## config.mk

```make
export PLATFORM = asap7
export DESIGN_NAME = uart_rx
export DESIGN_NICKNAME = d
export VERILOG_FILES = /design/src/rtl/uart_rx.sv
export SDC_FILE = /design/constraint.sdc
export NUM_CORES = 1
export LEC_CHECK = 0
export ABC_AREA = 1
export CORE_ASPECT_RATIO = 1.2
export CORE_UTILIZATION = 55
export CORNER = BC
export DETAILED_ROUTE_END_ITERATION = 7
export DONT_BUFFER_PORTS = 1
export GPL_TIMING_DRIVEN = 0
export PLACE_DENSITY = 0.76
export SYNTH_ARGS = -nofsm -noshare
export SYNTH_HDL_FRONTEND = slang
export SYNTH_SLANG_ARGS = --single-unit
```

## constraint.sdc

```tcl
# times in ps, capacitances in fF
create_clock -name clk_i -period 285 [get_ports clk_i]
set_input_delay 14.25 -clock clk_i [delete_from_list [all_inputs] [get_ports clk_i]]
set_output_delay 14.25 -clock clk_i [all_outputs]
set_load 5 [all_outputs]
```

## src/rtl/uart_rx.sv

```systemverilog
`timescale 1ns/1ps
// -----------------------------------------------------------------------------
// uart_rx
//   UART receiver driven by a 16x (OVERSAMPLE x) baud enable. It synchronises
//   the asynchronous serial line, detects a start edge, samples every bit at
//   its mid-point, shifts data in LSB first and checks the stop bit. Each
//   finished frame produces a one-clock rx_valid_o strobe. The strobe is
//   issued even when the frame has an error.
//
//   Optional feature macro: UART_RX_PARITY_EN
//     defined   : a parity bit follows the data bits and is checked against
//                 PARITY_ODD (0 = even, 1 = odd).
//     undefined : there is no parity bit, and parity_err_o is tied to 0.
//
// Parameters
//   DATA_WIDTH   data bits per frame (5..9)
//   OVERSAMPLE   baud_en_i ticks per bit (even, >= 4)
//   SYNC_STAGES  flops in the rx_i synchroniser (>= 2)
//   PARITY_ODD   parity sense when parity is enabled
//
// Ports
//   clk_i         clock
//   rst_i         asynchronous reset, active-high
//   baud_en_i     one-cycle tick at OVERSAMPLE x baud rate
//   rx_i          serial line, idle high, asynchronous to clk_i
//   rx_data_o     last received word, held until the next frame completes
//   rx_valid_o    one-cycle strobe: rx_data_o and error flags were updated
//   frame_err_o   stop bit was sampled as 0
//   parity_err_o  parity mismatch (0 when parity is disabled)
//   busy_o        receiver is inside a frame (any state but IDLE)
// -----------------------------------------------------------------------------
module uart_rx #(
  parameter int DATA_WIDTH  = 8,
  parameter int OVERSAMPLE  = 16,
  parameter int SYNC_STAGES = 2,
  parameter int PARITY_ODD  = 0
) (
  input  logic                  clk_i,
  input  logic                  rst_i,
  input  logic                  baud_en_i,
  input  logic                  rx_i,
  output logic [DATA_WIDTH-1:0] rx_data_o,
  output logic                  rx_valid_o,
  output logic                  frame_err_o,
  output logic                  parity_err_o,
  output logic                  busy_o
);

  localparam int TICK_W = $clog2(OVERSAMPLE);
  localparam int BIT_W  = $clog2(DATA_WIDTH + 1);

  localparam logic [TICK_W-1:0] TICK_MID  = TICK_W'(OVERSAMPLE / 2 - 1);
  localparam logic [TICK_W-1:0] TICK_LAST = TICK_W'(OVERSAMPLE - 1);
  localparam logic [BIT_W-1:0]  BIT_LAST  = BIT_W'(DATA_WIDTH - 1);

  // Invalid configurations are rejected at elaboration.
  if (DATA_WIDTH < 5 || DATA_WIDTH > 9) begin : g_bad_data_width
    $error("uart_rx: DATA_WIDTH must be 5..9");
  end
  if (OVERSAMPLE < 4 || (OVERSAMPLE % 2) != 0) begin : g_bad_oversample
    $error("uart_rx: OVERSAMPLE must be even and >= 4");
  end
  if (SYNC_STAGES < 2) begin : g_bad_sync_stages
    $error("uart_rx: SYNC_STAGES must be >= 2");
  end
  if (PARITY_ODD != 0 && PARITY_ODD != 1) begin : g_bad_parity_odd
    $error("uart_rx: PARITY_ODD must be 0 or 1");
  end

  typedef enum logic [2:0] {
    S_IDLE,
    S_START,
    S_DATA,
    S_PARITY,
    S_STOP
  } state_t;

  state_t                  state_q;
  logic [SYNC_STAGES-1:0]  sync_q;
  logic                    rx_s;        // synchronised line
  logic                    rx_q;        // line value at the previous tick
  logic [TICK_W-1:0]       tick_cnt_q;
  logic [BIT_W-1:0]        bit_cnt_q;
  logic [DATA_WIDTH-1:0]   shift_q;

  // The synchroniser resets to 1, which is the idle line level. It runs on
  // every clock, independent of baud_en_i.
  // NOTE: sequential state uses non-blocking assignments so every flop samples
  // pre-edge values and simulation matches the synthesised registers.
  always_ff @(posedge clk_i or posedge rst_i) begin
    if (rst_i) begin
      sync_q <= '1;
    end else begin
      sync_q <= {sync_q[SYNC_STAGES-2:0], rx_i};
    end
  end

  assign rx_s   = sync_q[SYNC_STAGES-1];
  assign busy_o = (state_q != S_IDLE);

`ifdef UART_RX_PARITY_EN
  localparam logic PARITY_SENSE = (PARITY_ODD != 0);
  logic par_bit_q;
  logic parity_err_q;
  assign parity_err_o = parity_err_q;
`else
  assign parity_err_o = 1'b0;
`endif

  always_ff @(posedge clk_i or posedge rst_i) begin
    if (rst_i) begin
      state_q      <= S_IDLE;
      // rx_q starts at 0, so a line that is already low after reset is not
      // taken as a start edge before it has been seen high.
      rx_q         <= 1'b0;
      tick_cnt_q   <= '0;
      bit_cnt_q    <= '0;
      shift_q      <= '0;
      rx_data_o    <= '0;
      rx_valid_o   <= 1'b0;
      frame_err_o  <= 1'b0;
`ifdef UART_RX_PARITY_EN
      par_bit_q    <= 1'b0;
      parity_err_q <= 1'b0;
`endif
    end else begin
      rx_valid_o <= 1'b0;
      if (baud_en_i) begin
        // rx_q follows the line on every tick in every state. On returning to
        // IDLE it therefore holds the last bit sampled. After a break (stop
        // bit = 0) a new start needs the line to go high and then low again.
        rx_q <= rx_s;
        case (state_q)
          S_IDLE: begin
            if (rx_q && !rx_s) begin
              state_q    <= S_START;
              tick_cnt_q <= '0;
            end
          end
          S_START: begin
            if (tick_cnt_q == TICK_MID) begin
              tick_cnt_q <= '0;
              bit_cnt_q  <= '0;
              // A start bit that is no longer low at its mid-point is a
              // glitch. The receiver drops it silently.
              state_q    <= rx_s ? S_IDLE : S_DATA;
            end else begin
              tick_cnt_q <= tick_cnt_q + 1'b1;
            end
          end
          S_DATA: begin
            if (tick_cnt_q == TICK_LAST) begin
              tick_cnt_q <= '0;
              shift_q    <= {rx_s, shift_q[DATA_WIDTH-1:1]};
              if (bit_cnt_q == BIT_LAST) begin
`ifdef UART_RX_PARITY_EN
                state_q <= S_PARITY;
`else
                state_q <= S_STOP;
`endif
              end else begin
                bit_cnt_q <= bit_cnt_q + 1'b1;
              end
            end else begin
              tick_cnt_q <= tick_cnt_q + 1'b1;
            end
          end
`ifdef UART_RX_PARITY_EN
          S_PARITY: begin
            if (tick_cnt_q == TICK_LAST) begin
              tick_cnt_q <= '0;
              par_bit_q  <= rx_s;
              state_q    <= S_STOP;
            end else begin
              tick_cnt_q <= tick_cnt_q + 1'b1;
            end
          end
`endif
          S_STOP: begin
            if (tick_cnt_q == TICK_LAST) begin
              tick_cnt_q   <= '0;
              rx_data_o    <= shift_q;
              frame_err_o  <= ~rx_s;
`ifdef UART_RX_PARITY_EN
              parity_err_q <= ((^shift_q) ^ par_bit_q) != PARITY_SENSE;
`endif
              rx_valid_o   <= 1'b1;
              state_q      <= S_IDLE;
            end else begin
              tick_cnt_q <= tick_cnt_q + 1'b1;
            end
          end
          default: state_q <= S_IDLE;
        endcase
      end
    end
  end

endmodule
```

## asap7_excerpts/config.mk

```make
# Some lines of asap7/config.mk
# A value set with ?= is a default, which the design's own settings replace.
export DONT_USE_CELLS          = *x1p*_ASAP7* *xp*_ASAP7*
export DONT_USE_CELLS          += SDF* ICG*
export PLACE_DENSITY ?= 0.60
export MIN_ROUTING_LAYER       ?= M2
export MIN_CLK_ROUTING_LAYER   ?= M4
export MAX_ROUTING_LAYER       ?= M7
```

## asap7_excerpts/tech.lef

```lef
# Some lines of asap7/lef/asap7_tech_1x_201209.lef
LAYER M1
  TYPE ROUTING ;
  DIRECTION VERTICAL ;
  PITCH 0.036 ;
  WIDTH 0.018 ;
END M1
LAYER M2
  TYPE ROUTING ;
  DIRECTION HORIZONTAL ;
  WIDTH 0.018 ;
  PITCH 0.045 0.036 ;
END M2
LAYER M3
  TYPE ROUTING ;
  DIRECTION VERTICAL ;
  PITCH 0.036 ;
  WIDTH 0.018 ;
END M3
LAYER M4
  TYPE ROUTING ;
  DIRECTION HORIZONTAL ;
  PITCH 0.048 ;
  WIDTH 0.024 ;
END M4
LAYER M5
  TYPE ROUTING ;
  DIRECTION VERTICAL ;
  PITCH 0.048 ;
  WIDTH 0.024 ;
END M5
LAYER M6
  TYPE ROUTING ;
  DIRECTION HORIZONTAL ;
  PITCH 0.064 ;
  WIDTH 0.032 ;
END M6
LAYER M7
  TYPE ROUTING ;
  DIRECTION VERTICAL ;
  PITCH 0.064 ;
  WIDTH 0.032 ;
  TYPE ROUTING ;
  DIRECTION VERTICAL ;
END M7
# Some lines of asap7/lef/asap7sc7p5t_28_R_1x_220121a.lef
SITE asap7sc7p5t
  CLASS CORE ;
  SIZE 0.054 BY 0.270 ;
END asap7sc7p5t
```

## asap7_excerpts/setRC.tcl

```tcl
# Some lines of asap7/setRC.tcl
# Resistance in kohm and capacitance in fF, per um of wire. Final timing uses extracted values instead.
set_layer_rc -layer M2 -resistance 4.62311E-02 -capacitance 1.84542E-01
set_layer_rc -layer M3 -resistance 3.63251E-02 -capacitance 1.53955E-01
set_layer_rc -layer M4 -resistance 2.03083E-02 -capacitance 1.89434E-01
set_layer_rc -layer M5 -resistance 1.93005E-02 -capacitance 1.71593E-01
set_layer_rc -layer M6 -resistance 1.18619E-02 -capacitance 1.76146E-01
set_layer_rc -layer M7 -resistance 1.25311E-02 -capacitance 1.47030E-01
set_wire_rc -signal -resistance 3.23151E-02 -capacitance 1.73323E-01
set_wire_rc -clock -resistance 5.13971E-02 -capacitance 1.44549E-01
```

## asap7_excerpts/cells.lib

```liberty
/* Excerpt of the cell library that the flow read, with its values unchanged. It holds, for a
   selection of cell families, the type with the most instances after synthesis (run 1). Some cells
   of the worst setup path after layout (run 1) are included. Delay tables are given for some arcs
   of that path, cut to the rows and columns near its slews and loads. Further tables are examples,
   with their first few index points only. Units and nominal conditions, the same in each file, are
   given once. Other cells, attributes and tables are omitted. */
/* asap7/lib/NLDM/asap7sc7p5t_AO_RVT_FF_nldm_211120.lib.gz */
library (asap7sc7p5t_AO_RVT_FF_nldm_211120) {
  delay_model : table_lookup;
  capacitive_load_unit (1,ff);
  leakage_power_unit : "1pW";
  time_unit : "1ps";
  voltage_unit : "1V";
  nom_temperature : 0;
  nom_voltage : 0.77;
  operating_conditions (PVT_0P77V_0C) {
    process : 1;
    temperature : 0;
    voltage : 0.77;
  }
  cell (AO21x1_ASAP7_75t_R) {
    area : 0.08748;
    leakage_power () {
      value : 82.0151;
    }
    pin (Y) {
      direction : output;
      function : "(A1 * A2) + (B)";
      max_capacitance : 46.08;
    }
    pin (A1) {
      direction : input;
      capacitance : 0.620008;
    }
    pin (A2) {
      direction : input;
      capacitance : 0.634173;
    }
    pin (B) {
      direction : input;
      capacitance : 0.634463;
    }
  }
}
/* asap7/lib/NLDM/asap7sc7p5t_INVBUF_RVT_FF_nldm_220122.lib.gz */
library (asap7sc7p5t_INVBUF_RVT_FF_nldm_211120) {
  cell (INVx1_ASAP7_75t_R) {
    area : 0.04374;
    leakage_power () {
      value : 32.6162;
    }
    pin (Y) {
      direction : output;
      function : "!A";
      max_capacitance : 46.08;
    }
    pin (A) {
      direction : input;
      capacitance : 0.683716;
    }
  }
}
/* asap7/lib/NLDM/asap7sc7p5t_OA_RVT_FF_nldm_211120.lib.gz */
library (asap7sc7p5t_OA_RVT_FF_nldm_211120) {
  lu_table_template (delay_template_7x7_x1) {
    variable_1 : input_net_transition;
    variable_2 : total_output_net_capacitance;
  }
  cell (OAI21x1_ASAP7_75t_R) {
    area : 0.11664;
    pin (Y) {
      direction : output;
      function : "(!A1 * !A2) + (!B)";
      max_capacitance : 46.08;
      timing () {
        related_pin : "A2";
        timing_sense : negative_unate;
        timing_type : combinational;
        cell_rise (delay_template_7x7_x1) {
          index_1 ("10, 20, 40, 80");
          index_2 ("0.72, 1.44, 2.88, 5.76");
          values ( \
            "8.79694, 10.7015, 14.4116, 21.754", \
            "10.6223, 12.7978, 16.8088, 24.1873", \
            "13.2696, 15.9262, 20.5735, 28.794", \
            "17.2274, 20.5181, 26.2519, 36.0986" \
          );
        }
      }
    }
    pin (A1) {
      direction : input;
      capacitance : 1.23921;
    }
    pin (A2) {
      direction : input;
      capacitance : 1.07892;
    }
    pin (B) {
      direction : input;
      capacitance : 1.37889;
    }
  }
}
/* asap7/lib/NLDM/asap7sc7p5t_SIMPLE_RVT_FF_nldm_211120.lib.gz */
library (asap7sc7p5t_SIMPLE_RVT_FF_nldm_250407) {
  lu_table_template (delay_template_7x7) {
    variable_1 : input_net_transition;
    variable_2 : total_output_net_capacitance;
  }
  power_lut_template (power_template_7x7) {
    variable_1 : input_transition_time;
    variable_2 : total_output_net_capacitance;
  }
  cell (AND2x4_ASAP7_75t_R) {
    area : 0.1458;
    pin (Y) {
      direction : output;
      function : "(A * B)";
      max_capacitance : 184.32;
      timing () {
        related_pin : "A";
        timing_sense : positive_unate;
        timing_type : combinational;
        cell_fall (delay_template_7x7) {
          index_1 ("20, 40");
          index_2 ("2.88, 5.76");
          values ( \
            "19.2737, 21.5035", \
            "24.3851, 26.717" \
          );
        }
      }
    }
    pin (A) {
      direction : input;
      capacitance : 1.12829;
    }
    pin (B) {
      direction : input;
      capacitance : 1.0873;
    }
  }
  cell (NAND2x1_ASAP7_75t_R) {
    area : 0.08748;
    cell_leakage_power : 73.0228;
    leakage_power () {
      value : 73.0228;
    }
    pin (Y) {
      direction : output;
      function : "(!A) + (!B)";
      max_capacitance : 46.08;
      timing () {
        related_pin : "A";
        timing_sense : negative_unate;
        timing_type : combinational;
        cell_rise (delay_template_7x7) {
          index_1 ("40, 80, 160");
          index_2 ("2.88, 5.76");
          values ( \
            "24.8797, 33.49", \
            "33.6571, 44.9163", \
            "46.4897, 61.2265" \
          );
        }
      }
    }
    pin (A) {
      direction : input;
      capacitance : 1.07898;
    }
    pin (B) {
      direction : input;
      capacitance : 1.08055;
    }
  }
  cell (NOR2x1_ASAP7_75t_R) {
    area : 0.08748;
    cell_leakage_power : 45.8729;
    leakage_power () {
      value : 45.8729;
    }
    pin (Y) {
      direction : output;
      function : "(!A * !B)";
      max_capacitance : 46.08;
      timing () {
        related_pin : "B";
        timing_sense : negative_unate;
        timing_type : combinational;
        cell_fall (delay_template_7x7) {
          index_1 ("20, 40");
          index_2 ("2.88, 5.76");
          values ( \
            "15.6103, 22.5113", \
            "20.0074, 28.5541" \
          );
        }
      }
      internal_power () {
        related_pin : "B";
        rise_power (power_template_7x7) {
          index_1 ("5, 10, 20");
          index_2 ("0.72, 1.44");
          values ( \
            "0.582777, 0.596245", \
            "0.567803, 0.578972", \
            "0.565157, 0.570824" \
          );
        }
      }
    }
    pin (A) {
      direction : input;
      capacitance : 1.08944;
    }
    pin (B) {
      direction : input;
      capacitance : 1.10419;
    }
  }
  cell (NOR2x2_ASAP7_75t_R) {
    area : 0.1458;
    pin (Y) {
      direction : output;
      function : "(!A * !B)";
      max_capacitance : 92.16;
      timing () {
        related_pin : "A";
        timing_sense : negative_unate;
        timing_type : combinational;
        cell_fall (delay_template_7x7) {
          index_1 ("10, 20, 40");
          index_2 ("2.88, 5.76, 11.52");
          values ( \
            "10.2645, 13.7471, 20.5541", \
            "13.02, 16.8879, 23.7455", \
            "16.8085, 21.8272, 29.9906" \
          );
        }
      }
    }
    pin (A) {
      direction : input;
      capacitance : 2.10831;
    }
    pin (B) {
      direction : input;
      capacitance : 2.22658;
    }
  }
}
/* asap7/lib/NLDM/asap7sc7p5t_SEQ_RVT_FF_nldm_220123.lib */
library (asap7sc7p5t_SEQ_RVT_FF_nldm_220123) {
  lu_table_template (delay_template_7x7) {
    variable_1 : input_net_transition;
    variable_2 : total_output_net_capacitance;
  }
  power_lut_template (passive_power_template_7x1) {
    variable_1 : input_transition_time;
  }
  cell (DFFASRHQNx1_ASAP7_75t_R) {
    area : 0.37908;
    leakage_power () {
      value : 190.671;
    }
    pin (QN) {
      direction : output;
      function : "IQN";
      max_capacitance : 46.08;
      timing () {
        related_pin : "CLK";
        timing_sense : non_unate;
        timing_type : rising_edge;
        cell_fall (delay_template_7x7) {
          index_1 ("20, 40, 80");
          index_2 ("2.88, 5.76, 11.52");
          values ( \
            "51.0991, 60.73, 76.2625", \
            "55.2367, 64.8754, 80.4174", \
            "60.7485, 70.3828, 85.9414" \
          );
        }
      }
    }
    pin (CLK) {
      direction : input;
      capacitance : 0.503152;
      internal_power () {
        when : "(!D * !RESETN * !SETN * !QN)";
        rise_power (passive_power_template_7x1) {
          index_1 ("5, 10");
          values ( \
            "0.3345, 0.32966" \
          );
        }
      }
    }
    pin (D) {
      direction : input;
      capacitance : 0.623429;
    }
    pin (RESETN) {
      direction : input;
      capacitance : 0.802909;
    }
    pin (SETN) {
      direction : input;
      capacitance : 1.16446;
    }
    ff (IQN,IQNN) {
      clear : "!SETN";
      clocked_on : "CLK";
      next_state : "!D";
      preset : "!RESETN";
    }
  }
}
```

### Cells and area after synthesis (run 1), for the excerpt's cell types

Instances and area:

| cell | number | total area (µm²) |
|---|---|---|
| DFFASRHQNx1 | 32 | 12.131 |
| INVx1 | 28 | 1.225 |
| NOR2x1 | 26 | 2.274 |
| AO21x1 | 19 | 1.662 |
| NAND2x1 | 15 | 1.312 |
| OAI21x1 | 10 | 1.166 |
| NOR2x2 | 7 | 1.021 |
| AND2x4 | 3 | 0.437 |
| other types (16) | 38 | 4.753 |
| all cells | 178 | 25.982 |

### Worst setup path after layout (run 1), arc by arc

With extracted wires. A load is pins plus wire; the timer also models wire resistance, so a delay can differ from the table's value at that load.

| start of the path | value |
|---|---|
| path type | register -> register |
| clock arrival at the launching flip-flop | 37.1 ps |

Arc by arc:

| cell | arc | edge in and out | input wire delay (ps) | slew at the input (ps) | fanout | load capacitance (fF) | cell delay (ps) |
|---|---|---|---|---|---|---|---|
| DFFASRHQNx1 | CLK->QN | rise->fall | 0.0 | 23.1 | 5 | 6.27 | 62.5 |
| NAND2x1 | A->Y | fall->rise | 0.6 | 44.3 | 3 | 3.19 | 26.7 |
| NOR2x1 | B->Y | rise->fall | 0.3 | 31.4 | 4 | 4.67 | 22.6 |
| OAI21x1 | A2->Y | fall->rise | 0.7 | 36.8 | 1 | 2.17 | 17.7 |
| NOR2x2 | A->Y | rise->fall | 0.2 | 25.5 | 4 | 5.68 | 18.0 |
| AND2x4 | A->Y | fall->fall | 0.3 | 22.0 | 4 | 4.88 | 21.2 |
| OAI21x1 | A2->Y | fall->rise | 0.3 | 10.9 | 1 | 0.88 | 9.4 |

| at the end point | value |
|---|---|
| data arrival time | 217.6 ps |
| required time | 308.8 ps |
| path slack | 91.2 ps |

==> out/results.ini, run 1 <==
[worst_setup_path]
critPathMaxFanout=5
cp-endpoint=bit_cnt_q[0]$_DFFE_PP0P_
crit_type=reg -> reg
endpoint_kind=register
reg2reg_to=bit_cnt_q[0]$_DFFE_PP0P_
critPathArrivalTime_ps=218
ff2ff_setup_slack_ps=91
required_ps=309
timing.rr.start=state_q[1]$_DFFE_PP0P_
worstSetupStartpointType=register
r2r_cells=6
worstSetupStartpoint=state_q[1]$_DFFE_PP0P_

[worst_hold_path]
min_from=baud_en_i
hold_class=in -> reg

[drt]
vias_per_cell=5.560
routed_wl_um=380
first_iter_violations=9
wl_per_cell_um=1.372
vias=1540
antenna_violating_nets_post_route=0
dr.pass1.iters=2
drc_errors=0

[logic_synthesis]
synth_top_area_share_pct=46.69
synthTopCellsByArea=DFFASRHQNx1 47%, NOR2x1 8.8%, AO21x1 6.4%
synth-seq-cells=32
synth_area_um2=25.98
syn_inst=178
yosysWarningCount=1
synth.distinct_cells=24
ys_seq_area_share_pct=46.69
syn_avg_cell_area_um2=0.1460
synth_area_leader_cell=DFFASRHQNx1

[die]
start_util_pct=57.39
io_pins=16
rows=27
dieHeight_um=9.529
coreArea_um2=45.27
fp.dieArea_um2=78.84
die_w_um=8.274

[layout]
fin_cells=277
postLayoutCellArea_um2=30.09
fin_util_pct=66.47
num-nets-final=226
final_layout_size_suffix_gt1_share_pct=19.73
diodes=0
nFillCells=261
area_growth_pct=15.82

[clock_tree]
cts_buffer_depth=2
clock_latency_ps=37
cts.sinks=32
clock-root-buffer=BUFx2
numCtsBuffers=5
h-tree-depth=2
path_clk_slew_ps=23
cts_tree=built

[timing]
hold_viol_final=0
setup_violations=0
fin_crit_ps=193.8
slew_violations=0
worstMarginPinSlew_ps=202.1
fin_setup_tns_ps=0
fmax_ghz=5.160
finalCritPeriodShare_pct=68.00
relSlewSlack_pct=36.84
finalClockSkew_ps=3.699
rsz0062_at_grt=false

[place]
dp_cells=263
place_area_um2=28.91
gp_congestion=0.4882
dpl.hpwl_um=292.7
port-buffer-count=0

[power]
p_leak_nw=15.37
finalPower_uw=492.0
power_density_nw_per_um2=16350
vdd_drop_max_mv=2.951

[grt]
grt_max_degree=33
grt_pass1_wl_um=680
gr-total-overflow=0
grt_usage_pct=6.799
grt_pass1_vias=1578

[run_status]
status=complete, no violations

[flow_run]
max_cap_viol_count=0

critical path, cell delays in order, from the launching register on:
cell and delay (ps):
DFFASRHQNx1 62, NAND2x1 27, NOR2x1 23, OAI21x1 18
NOR2x2 18, AND2x4 21, OAI21x1 9
per-layer routing:
metal	track usage (%)	wire length (um)
M7	0	0
M6	0	0
M5	2.242	11
M3	14.61	209
M2	13.84	138
M4	2.339	21
cell families (layout without fill, tap and decap cells):
group	count (synthesis)	in the layout	share of synthesized area, %
AO/OA/AOI/OAI	36	36	14.09
adder cells (fa/ha/maj)	1	1	0.5051
buffers and inverters	34	48	8.081
flip-flops	32	32	46.69
other	2	33	0.3367
AND/OR/NAND/NOR	73	73	30.30
worst min-delay path by stage:
| stage | end | cells past startpoint | slack, ps |
|---|---|---|---|
| 4_1_cts | rx_q$_DFFE_PP0P_ | 3 | 6 |
| 2_1_floorplan | sync_q[0]$_DFF_PP1_ | 0 | 4 |
| 5_1_grt | rx_q$_DFFE_PP0P_ | 3 | 6 |
| 3_5_place_dp | sync_q[0]$_DFF_PP1_ | 0 | 4 |
| 3_3_place_gp | sync_q[0]$_DFF_PP1_ | 0 | 4 |
| 6_report | rx_q$_DFFE_PP0P_ | 3 | 7 |
report_power, final:
part / switching [mW] / internal (mW) / total, mW
Clock: 0.0580 / 0.0535 / 0.112
Combinational: 0.132 / 0.0655 / 0.197
Sequential: 0.0274 / 0.156 / 0.183
registers in the layout, summed over array words and instances (netlist names):
register / flops
rx_q: 1
shift_q: 8
state_q: 3
sync_q: 2
tick_cnt_q: 4
frame_err_o: 1
rx_valid_o: 1
bit_cnt_q: 4
rx_data_o: 8
layout make-up:
type | count | area (um^2) | share of cell area, %
Sequential cell | 32 | 12.13 | 40.31
Multi-Input combinational cell | 110 | 11.66 | 38.76
Tap cell | 54 | 1.575 | 5.233
Tie cell | 33 | 1.443 | 4.797
Inverter | 30 | 1.356 | 4.506
Buffer | 4 | 0.7436 | 2.471
Clock buffer | 7 | 0.6707 | 2.229
Timing Repair Buffer | 6 | 0.4374 | 1.453
Clock inverter | 1 | 0.07290 | 0.2422
timing repair:
item                                   CTS  global route
hold buffers                             6             0
gates resized for setup                  0             0
endpoints found under the hold margin    7             0
setup buffers                            0             0
stage by stage:
stage | hold WS, ps | worst slack (ps)
floorplan | 4.278 | 106.1
CTS | 6.486 | 92.80
global route | 6.128 | 86.45
detailed placement | 4.329 | 96.00
global placement | 4.319 | 97.88
finish | 7.337 | 91.21
synthesized netlist by cell type (all sizes together):
master     instances
OA21               3
NAND3              9
TIEHI              1
MAJ                1
AND2              10
INV               30
AOI22              2
OAI21             10
AO21              19
NOR2              33
NOR3               1
AOI21              2
TIELO              1
DFFASRHQN         32
BUF                4
NAND2             18
AND3               2
layout by cell type, fill, tap and decap left out, drive strengths merged:
| cell type | Yosys | final |
|---|---|---|
| AND3 | 2 | 2 |
| AO21 | 19 | 19 |
| DFFASRHQN | 32 | 32 |
| OAI21 | 10 | 10 |
| NAND2 | 18 | 18 |
| MAJ | 1 | 1 |
| AOI21 | 2 | 2 |
| TIELO | 1 | 1 |
| AOI22 | 2 | 2 |
| NAND3 | 9 | 9 |
| AND2 | 10 | 10 |
| NOR3 | 1 | 1 |
| OA21 | 3 | 3 |
| TIEHI | 1 | 32 |
| INV | 30 | 31 |
| BUF | 4 | 17 |
| NOR2 | 33 | 33 |
Note: power is estimated with default switching activity, not from simulation.
==> run 2, diff against run 1 <==
Clock period 285 ps to 180 ps, I/O delays scaled along.
==> run 2 against run 1 <==
Count of clock-buffer cells in the layout did not move. Sequential power grew 51%. Combinational power up 110%. Critical endpoint is now tick_cnt_q[0]$_DFFE_PP0P_. Largest cell class unchanged.
==> out/results.ini, run 2 (synthesis gave the netlist of run 1 again) <==
[power]
swShare_pct=42.64  ; -1.5 points
pwr-share-comb_pct=47.7  ; +7.6 points
power_density_nw_per_um2=27140  ; +66%
switchingPower_uw=369.5  ; +70%
vdd_drop_max_mv=5.073  ; +72%
p_int_uw=497.0  ; +81%
clkPwrFrac_pct=20.3  ; -2.4 points
p_seq_share_pct=31.9  ; -5.3 points
p_leak_nw=17.50  ; +14%

[layout]
fin_util_pct=70.53  ; +4.1 points
num-nets-final=240  ; +6.2%
fin_cells=291  ; +5.1%
diodes=0  ; unchanged
area_growth_pct=22.89
postLayoutCellArea_um2=31.93  ; +6.1%
final_layout_size_suffix_gt1_share_pct=26.16  ; +6.4 points
final_cell_mix=32 x DFFASRHQNx1, 32 x TIEHIx1, 27 x INVx1, 26 x NOR2x1, 19 x AO21x1
reg_top3=rx_data_o (8), shift_q (8)
nFillCells=242  ; -7.3%

[timing]
worstMarginPinSlew_ps=201.6  ; -0.5363 ps
fin_crit_ps=178.6  ; -15.22 ps
finalClockSkew_ps=3.835  ; +0.1361 ps
post-route-worst-setup-slack_ps=1.431  ; -89.78 ps
fmax_ghz=5.600  ; +8.5%
setup_violations=0  ; unchanged
slew_violations=0  ; unchanged
relSlewSlack_pct=37.00  ; +0.17 points
hold_viol_final=0  ; unchanged
finalCritPeriodShare_pct=99.21  ; +31 points

[drt]
wl_per_cell_um=1.423  ; +3.7%
drc_errors=0  ; unchanged
dr.pass1.iters=2  ; unchanged
routed_wl_um=414  ; +8.9%
antenna_violating_nets_post_route=0  ; unchanged
vias=1603  ; +4.1%
first_iter_violations=17  ; +8
vias_per_cell=5.509  ; -0.92%

[die]
io_pins=16  ; unchanged
dieHeight_um=9.529  ; unchanged
die_w_um=8.274  ; unchanged
start_util_pct=57.39  ; unchanged
fp.dieArea_um2=78.84  ; unchanged
coreArea_um2=45.27  ; unchanged
rows=27  ; unchanged

[flow_run]
max_cap_viol_count=0  ; unchanged

[clock_tree]
h-tree-depth=2  ; unchanged
clock_latency_ps=37  ; about the same
clock-root-buffer=BUFx2
path_clk_slew_ps=23  ; about the same
numCtsBuffers=5  ; unchanged
cts.sinks=32  ; unchanged
cts_buffer_depth=2  ; unchanged
cts_tree=built

[worst_setup_path]
crit_type=reg -> reg
ff2ff_setup_slack_ps=1  ; -90 ps
worstSetupStartpointType=register
r2r_cells=6  ; unchanged
critPathMaxFanout=7  ; +2
worstSetupStartpoint=state_q[1]$_DFFE_PP0P_
endpoint_kind=register
cp-endpoint=tick_cnt_q[0]$_DFFE_PP0P_
reg2reg_to=tick_cnt_q[0]$_DFFE_PP0P_
required_ps=203  ; -105 ps
critPathArrivalTime_ps=202  ; -16 ps
timing.rr.start=state_q[1]$_DFFE_PP0P_

[grt]
gr-total-overflow=0  ; unchanged
grt_pass1_wl_um=705  ; +3.7%
grt_usage_pct=7.044  ; +0.24 points
grt_max_degree=33  ; unchanged
grt_pass1_vias=1634  ; +3.5%

[place]
port-buffer-count=0  ; unchanged
gp_congestion=0.4882  ; unchanged
dp_cells=263  ; unchanged
dpl.hpwl_um=292.7  ; unchanged
pre_cts_ws_ps=-8.999  ; -105.0 ps
place_area_um2=28.91  ; unchanged

[run_status]
status=complete, no violations

[worst_hold_path]
hold_class=in -> reg
whs_path_depth=3  ; unchanged

## run 2: cell types whose count changed in the layout (fill, tap and decap cells not counted)
cell,delta
INVx2,+1
NAND3x1,-1
NAND3x2,+1
BUFx3,+9
INVx1,-1
AND3x1,-1
NAND2x1,-1
NAND2x2,+1
BUFx6f,+5
AND3x4,+1
## run 2: cell type report
class                      instances  area (um^2)  area share (%)
sequential                        32        12.13           37.99
multi-input combinational        110        11.97           37.49
timing repair buffer              20        1.954           6.119
tap                               54        1.575           4.932
tie                               33        1.443           4.521
inverter                          30        1.371           4.292
buffer                             4       0.7436           2.329
clock buffer                       7       0.6707           2.100
clock inverter                     1      0.07290          0.2283
## run 2: repair_timing
item,CTS,global route
gates resized for setup,1,4
setup buffers,8,6
endpoints found under the hold margin,10,0
hold buffers,6,0
pin swaps,2,6
setup endpoints to repair,21,13
## run 2: power by group through the flow
stage / Clock, mW / Sequential, mW / Combinational, mW
after detailed placement: 0 / 0.297 / 0.308
after CTS: 0.179 / 0.277 / 0.361
after global placement: 0 / 0.296 / 0.303
after floorplan: 0 / 0.293 / 0.287
final: 0.176 / 0.277 / 0.413
after global routing: 0.188 / 0.279 / 0.429
## run 2: critical path: stages (launching register included)
cell and delay, ps:
DFFASRHQNx1 58, BUFx3 23, NAND3x2 20, OAI21x1 14, NOR2x2 18, AO21x1 16, AND2x2 14
## run 2: layer usage
layer,wire [um],share of wire [%],GRT usage [%]
M2,145,35,14.24
M3,230,56,15.34
M4,25,6.0,2.339
M5,12,2.9,2.242
M6,0,0,0
M7,0,0,0
## run 2: worst min-delay path by stage
stage	from	to
global route	baud_en_i	rx_q$_DFFE_PP0P_
finish	baud_en_i	rx_q$_DFFE_PP0P_
floorplan	rx_i	sync_q[0]$_DFF_PP1_
global placement	rx_i	sync_q[0]$_DFF_PP1_
CTS	baud_en_i	rx_q$_DFFE_PP0P_
detailed placement	rx_i	sync_q[0]$_DFF_PP1_
## run 2: stage by stage
stage               hold WS (ps)  total power [mW]  setup TNS (ps)
finish                     2.086            0.8666               0
detailed placement       -0.9208            0.6049          -63.38
CTS                        1.236            0.8164               0
global route              0.6370            0.8961          -6.916
floorplan                -0.9718            0.5796               0
global placement         -0.9308            0.5991          -48.96
